<file path="src/rtl/sha_message_schedule_sequencer.sv">
// SHA-256 message schedule sequencer.
// Accepts one 512-bit message block and streams the schedule words
// W_0..W_{NUM_ROUNDS-1} over a valid/ready interface, one word per
// accepted transfer.
//
// Ports:
//   clk            rising-edge clock
//   rst_n          asynchronous active-low reset
//   block_valid_i  a message block is offered on block_i
//   block_ready_o  registered; high while idle and able to accept a block
//   block_i        block_i[t] = message word M_t (t = 0 is the first word)
//   w_valid_o      w_o / round_o / last_o hold a valid schedule word
//   w_ready_i      downstream accepts the current word
//   w_o            schedule word W_t
//   round_o        index t of w_o
//   last_o         high iff round_o == NUM_ROUNDS-1
module sha_message_schedule_sequencer #(
  parameter int unsigned NUM_ROUNDS = 64
) (
  input  logic              clk,
  input  logic              rst_n,
  input  logic              block_valid_i,
  output logic              block_ready_o,
  input  logic [15:0][31:0] block_i,
  output logic              w_valid_o,
  input  logic              w_ready_i,
  output logic [31:0]       w_o,
  output logic [5:0]        round_o,
  output logic              last_o
);

  localparam logic [5:0] LAST_ROUND  = 6'(NUM_ROUNDS - 1);
  localparam logic [6:0] ROUND_LIMIT = 7'(NUM_ROUNDS);

  typedef enum logic {
    IDLE,
    RUN
  } state_t;

  state_t state;
  state_t state_next;

  // The window holds W_t..W_{t+15}: entry 15 is the word being presented
  // (W_t), entry 0 is the most recently produced word (W_{t+15}). Keeping
  // the next sixteen words ready lets W_{t+1} be presented straight from
  // entry 14 on every transfer, with no combinational path to w_o.
  logic [31:0] window [16];

  logic        accept;
  logic        xfer;
  logic        expand_en;
  logic [31:0] expand_word;

  function automatic logic [31:0] sig0(input logic [31:0] x);
    return {x[6:0], x[31:7]} ^ {x[17:0], x[31:18]} ^ (x >> 3);
  endfunction

  function automatic logic [31:0] sig1(input logic [31:0] x);
    return {x[16:0], x[31:17]} ^ {x[18:0], x[31:19]} ^ (x >> 10);
  endfunction

  always_comb begin
    state_next = state;
    accept     = (state == IDLE) && block_ready_o && block_valid_i;
    xfer       = (state == RUN) && w_valid_o && w_ready_i;
    case (state)
      IDLE:    if (accept) state_next = RUN;
      RUN:     if (xfer && last_o) state_next = IDLE;
      default: state_next = IDLE;
    endcase
  end

  // W_{t+16} = s1(W_{t+14}) + W_{t+9} + s0(W_{t+1}) + W_t. It is only
  // produced when it will actually be emitted; otherwise zero is shifted in.
  always_comb begin
    expand_word = sig1(window[1]) + window[6] + sig0(window[14]) + window[15];
    expand_en   = ({1'b0, round_o} + 7'd16) < ROUND_LIMIT;
  end

  assign w_o = window[15];

  always_ff @(posedge clk or negedge rst_n) begin
    if (!rst_n) begin
      state <= IDLE;
    end else begin
      state <= state_next;
    end
  end

  always_ff @(posedge clk or negedge rst_n) begin
    if (!rst_n) begin
      block_ready_o <= 1'b0;
      w_valid_o     <= 1'b0;
      round_o       <= '0;
      last_o        <= 1'b0;
      for (int unsigned k = 0; k < 16; k++) begin
        window[k] <= '0;
      end
    end else begin
      block_ready_o <= (state_next == IDLE);
      if (accept) begin
        for (int unsigned k = 0; k < 16; k++) begin
          window[k] <= block_i[15 - k];
        end
        w_valid_o <= 1'b1;
        round_o   <= '0;
        last_o    <= 1'b0;
      end else if (xfer) begin
        for (int unsigned k = 1; k < 16; k++) begin
          window[k] <= window[k - 1];
        end
        window[0] <= expand_en ? expand_word : '0;
        if (last_o) begin
          w_valid_o <= 1'b0;
          last_o    <= 1'b0;
        end else begin
          round_o <= round_o + 6'd1;
          last_o  <= ((round_o + 6'd1) == LAST_ROUND);
        end
      end
    end
  end

endmodule

</file>
<file path="config.mk">
export PLATFORM = ihp-sg13g2
export DESIGN_NAME = sha_message_schedule_sequencer
export DESIGN_NICKNAME = d
export VERILOG_FILES = /design/src/rtl/sha_message_schedule_sequencer.sv
export SDC_FILE = /design/constraint.sdc
export NUM_CORES = 2
export LEC_CHECK = 0
export BUFFER_PORTS_ARGS = -buffer_cell sg13g2_buf_2
export CAP_MARGIN = 10
export CORE_MARGIN = 35
export CORE_UTILIZATION = 40
export DETAILED_ROUTE_END_ITERATION = 6
export GPL_TIMING_DRIVEN = 0
export SYNTH_ARGS = -nofsm -noshare
export SYNTH_HDL_FRONTEND = slang
export SYNTH_SLANG_ARGS = --single-unit
export TNS_END_PERCENT = 10
</file>
<file path="constraint.sdc">
create_clock -name clk -period 3.57 [get_ports clk]
set_input_delay 0.5355 -clock clk [delete_from_list [all_inputs] [get_ports clk]]
set_output_delay 0.5355 -clock clk [all_outputs]
set_load 0.05 [all_outputs]
</file>
==> run_results.csv <==
group,metric,value,unit
cts,root_buffer,"buf_16",
route,wl_metal3,85.06,mm
layout,syn_to_final_growth,21.25,%
setup_path,critical_path_class,"reg -> reg",
synthesis,synth_top_cell_by_area,"dfrbpq_1",
route,via_per_inst,6.367,
place,globalplace.congestion,0.5803,
cts,htreeDepth,4,
timing,drv_slew,0,
timing,grt_setup_unrepaired,"false",
place,io_buffers,556,
layout,finalNonFillerCells,4756,
cts,cts.path.max_buffers,3,
grt,gr-total-overflow,0,
cts,cts_buffers,83,
setup_path,arrival,3550,ps
setup_path,crit_chain,"buf_4 > xnor2_1 > xor2_1 > buf_2 > xor2_1 > o21ai_1 > nand4_1 > a22oi_1 > a221oi_1 > buf_4 > or3_2 > nand4_1 > buf_4 > a221oi_1 > o21ai_1 > buf_4 > a221oi_1 > nor4_2 > a221oi_1 > xnor2_1 > o21ai_1",
route,drt_wl_total,184.7,mm
timing,postLayoutSetupSlackWorst,237.0,ps
timing,period_needed,3333,ps
synthesis,synth.avg_cell_area,14.66,um2
place,dp_cells,4647,
job,cap_violations,0,
setup_path,critical_path.startpoint_type,"flip-flop",
floorplanning,die-area,195800,um2
cts,path_clk_slew,30,ps
synthesis,synth_commonest_cells,"o21ai_1 (586), nand2_1 (554), a21oi_1 (537)",
route,drt_iter0_markers,2142,
synthesis,netlist_area,55500,um2
grt,grt_usage,11.77,%
route,wl_metal4,9.923,mm
layout,antennaDiodeCount,0,
floorplanning,rows,97,
place,place_ws,160.7,ps
synthesis,ys_types,36,
synthesis,synth-seq-area-share,46.07,%
route,drcViolationCount,0,
setup_path,crit_path_end_kind,"flip-flop",
floorplanning,ios,557,
cts,cts.sinks,522,
floorplanning,n_tap_cell,0,
synthesis,netlist_instances,3785,
grt,grt_pass1_wl,252.3,mm
layout,finalNetCount,5259,
grt,grt_antenna_before_repair,3,
cts,cts_tree,"built",
timing,finalCritPeriodShare,93.36,%
synthesis,yosysMostFrequentCell,"o21ai_1",
synthesis,syn_nets,4301,
timing,finalClockSkew,36.12,ps
timing,finalHoldViolCount,0,
floorplanning,start_util,40.69,%
floorplanning,die_h,442.5,um
outcome,violations,"max-fanout violations",
grt,grt_pass1_vias,29894,
synthesis,synth-seq-cells,522,
synthesis,synth_area_leaders,"dfrbpq_1 (46%), o21ai_1 (9.6%), a21oi_1 (8.8%), and2_1 (8.1%), nand2_1 (7.2%)",
setup_path,slowest_stage,"xnor2_1",
timing,fin_hold_ws,315.9,ps
setup_path,critPathMaxStageDelay,210,ps
route,wl_per_cell,38.84,um
timing,tightest_slew,529.0,ps
route,metal2_length,89.61,mm
synthesis,yosys_warnings,1,
route,vias,30283,
synthesis,ys.flop_type,"dfrbpq_1",
layout,drive_gt1_share,14.66,%
timing,drv_fanout,1,
cts,clkLatencyLatePin,360,ps
min_path,min_path_type,"reg -> reg",
setup_path,required,3790,ps
timing,relSlewSlack,78.90,%
timing,setup_viol,0,
synthesis,yosysTopAreaCellShare,46.07,%
grt,grt_max_degree,17,
floorplanning,core_area,136400,um2
cts,cts_hold_buffers,0,
setup_path,path_max_fanout,7,
floorplanning,die_width,442.5,um
route,firstDrtPassIters,5,
timing,max_clock_freq,300.0,MHz
place,hpwl,156.1,mm
outcome,status,"complete, but fails checks",
route,ant_nets,0,
[registers in the layout, indices dropped and copies added, names as in the netlist]
name	flops
window	480
round_o	6
w_valid_o	1
w_o	32
last_o	1
state	1
block_ready_o	1
[layout make-up]
class                           count  area (um2)
Buffer                            432        3326
Clock buffer                       98        4445
Fill cell                        8091       69100
Inverter                           26       141.5
Multi-Input combinational cell   2802       26440
Sequential cell                   522       25580
Timing Repair Buffer              876        7370
[layout by cell type (no fill, tap or decap), drive strengths merged, types with 11 or more instances in the layout]
| cell type | instances |
|---|---|
| nand2 | 555 |
| or2 | 25 |
| nor2 | 90 |
| xor2 | 63 |
| nand3 | 23 |
| o21ai | 586 |
| a22oi | 50 |
| nand4 | 17 |
| a21oi | 539 |
| buf | 1406 |
| nand2b | 11 |
| a21o | 25 |
| inv | 26 |
| nor3 | 11 |
| or3 | 14 |
| and2 | 498 |
| xnor2 | 234 |
| dfrbpq | 522 |
| a221oi | 17 |
[metrics by stage]
step | setup TNS [ps] | instance area (um2) | util [%]
after floorplan | 0 | 55500 | -
after global placement | -1864260 | 60550 | 44.39
after detailed placement | 0 | 62770 | 46.02
after CTS | 0 | 67210 | 49.28
after global routing | 0 | 67300 | 49.34
final | 0 | 67300 | 49.34
[kinds of logic after synthesis]
family	after synthesis	share of synthesized area, %
and+or+nand+nor	1280	19.21
AOI/OAI and AO/OA	1217	20.40
DFF	522	46.07
buffers and inverters	461	6.286
xor gates and xnor gates	297	7.767
muxes	8	0.2615
[repair_timing]
action,in CTS,in global routing
gates resized for setup,0,3
setup endpoints to repair,0,1
setup buffers,0,8
[critical path: cells and delay by family (launching register included)]
kind | cells | cell delay [ps]
XOR/XNOR | 4 | 760
buffers and inverters | 5 | 660
AO/OA/AOI/OAI | 8 | 1210
flip-flops | 1 | 170
AND/OR/NAND/NOR | 4 | 400
[worst paths after layout]
path                             start           to  slack (ps)  depth (start not counted)
hold / removal             window[506]  window[506]         320                          2
setup / recovery           window[470]  window[511]         240                         21
max in group asynchronous        rst_n  window[452]        1610                          6
min in group asynchronous        rst_n   window[43]         990                          3
setup reg to reg           window[470]  window[511]         240                         21
hold reg to reg            window[506]  window[506]         320                          2
[layer usage]
layer / part of all wire (%) / global-route usage [%] / up-vias
Metal5: 0.081 / 0.02928 / -
Metal4: 5.4 / 0.3283 / 12
Metal3: 46 / 19.66 / 1048
Metal2: 49 / 27.79 / 14279
Metal1: - / - / 14944
Power is left out: the tool's default activity adds up to more than one toggle a clock period on the data nets, which glitch-free logic cannot reach.
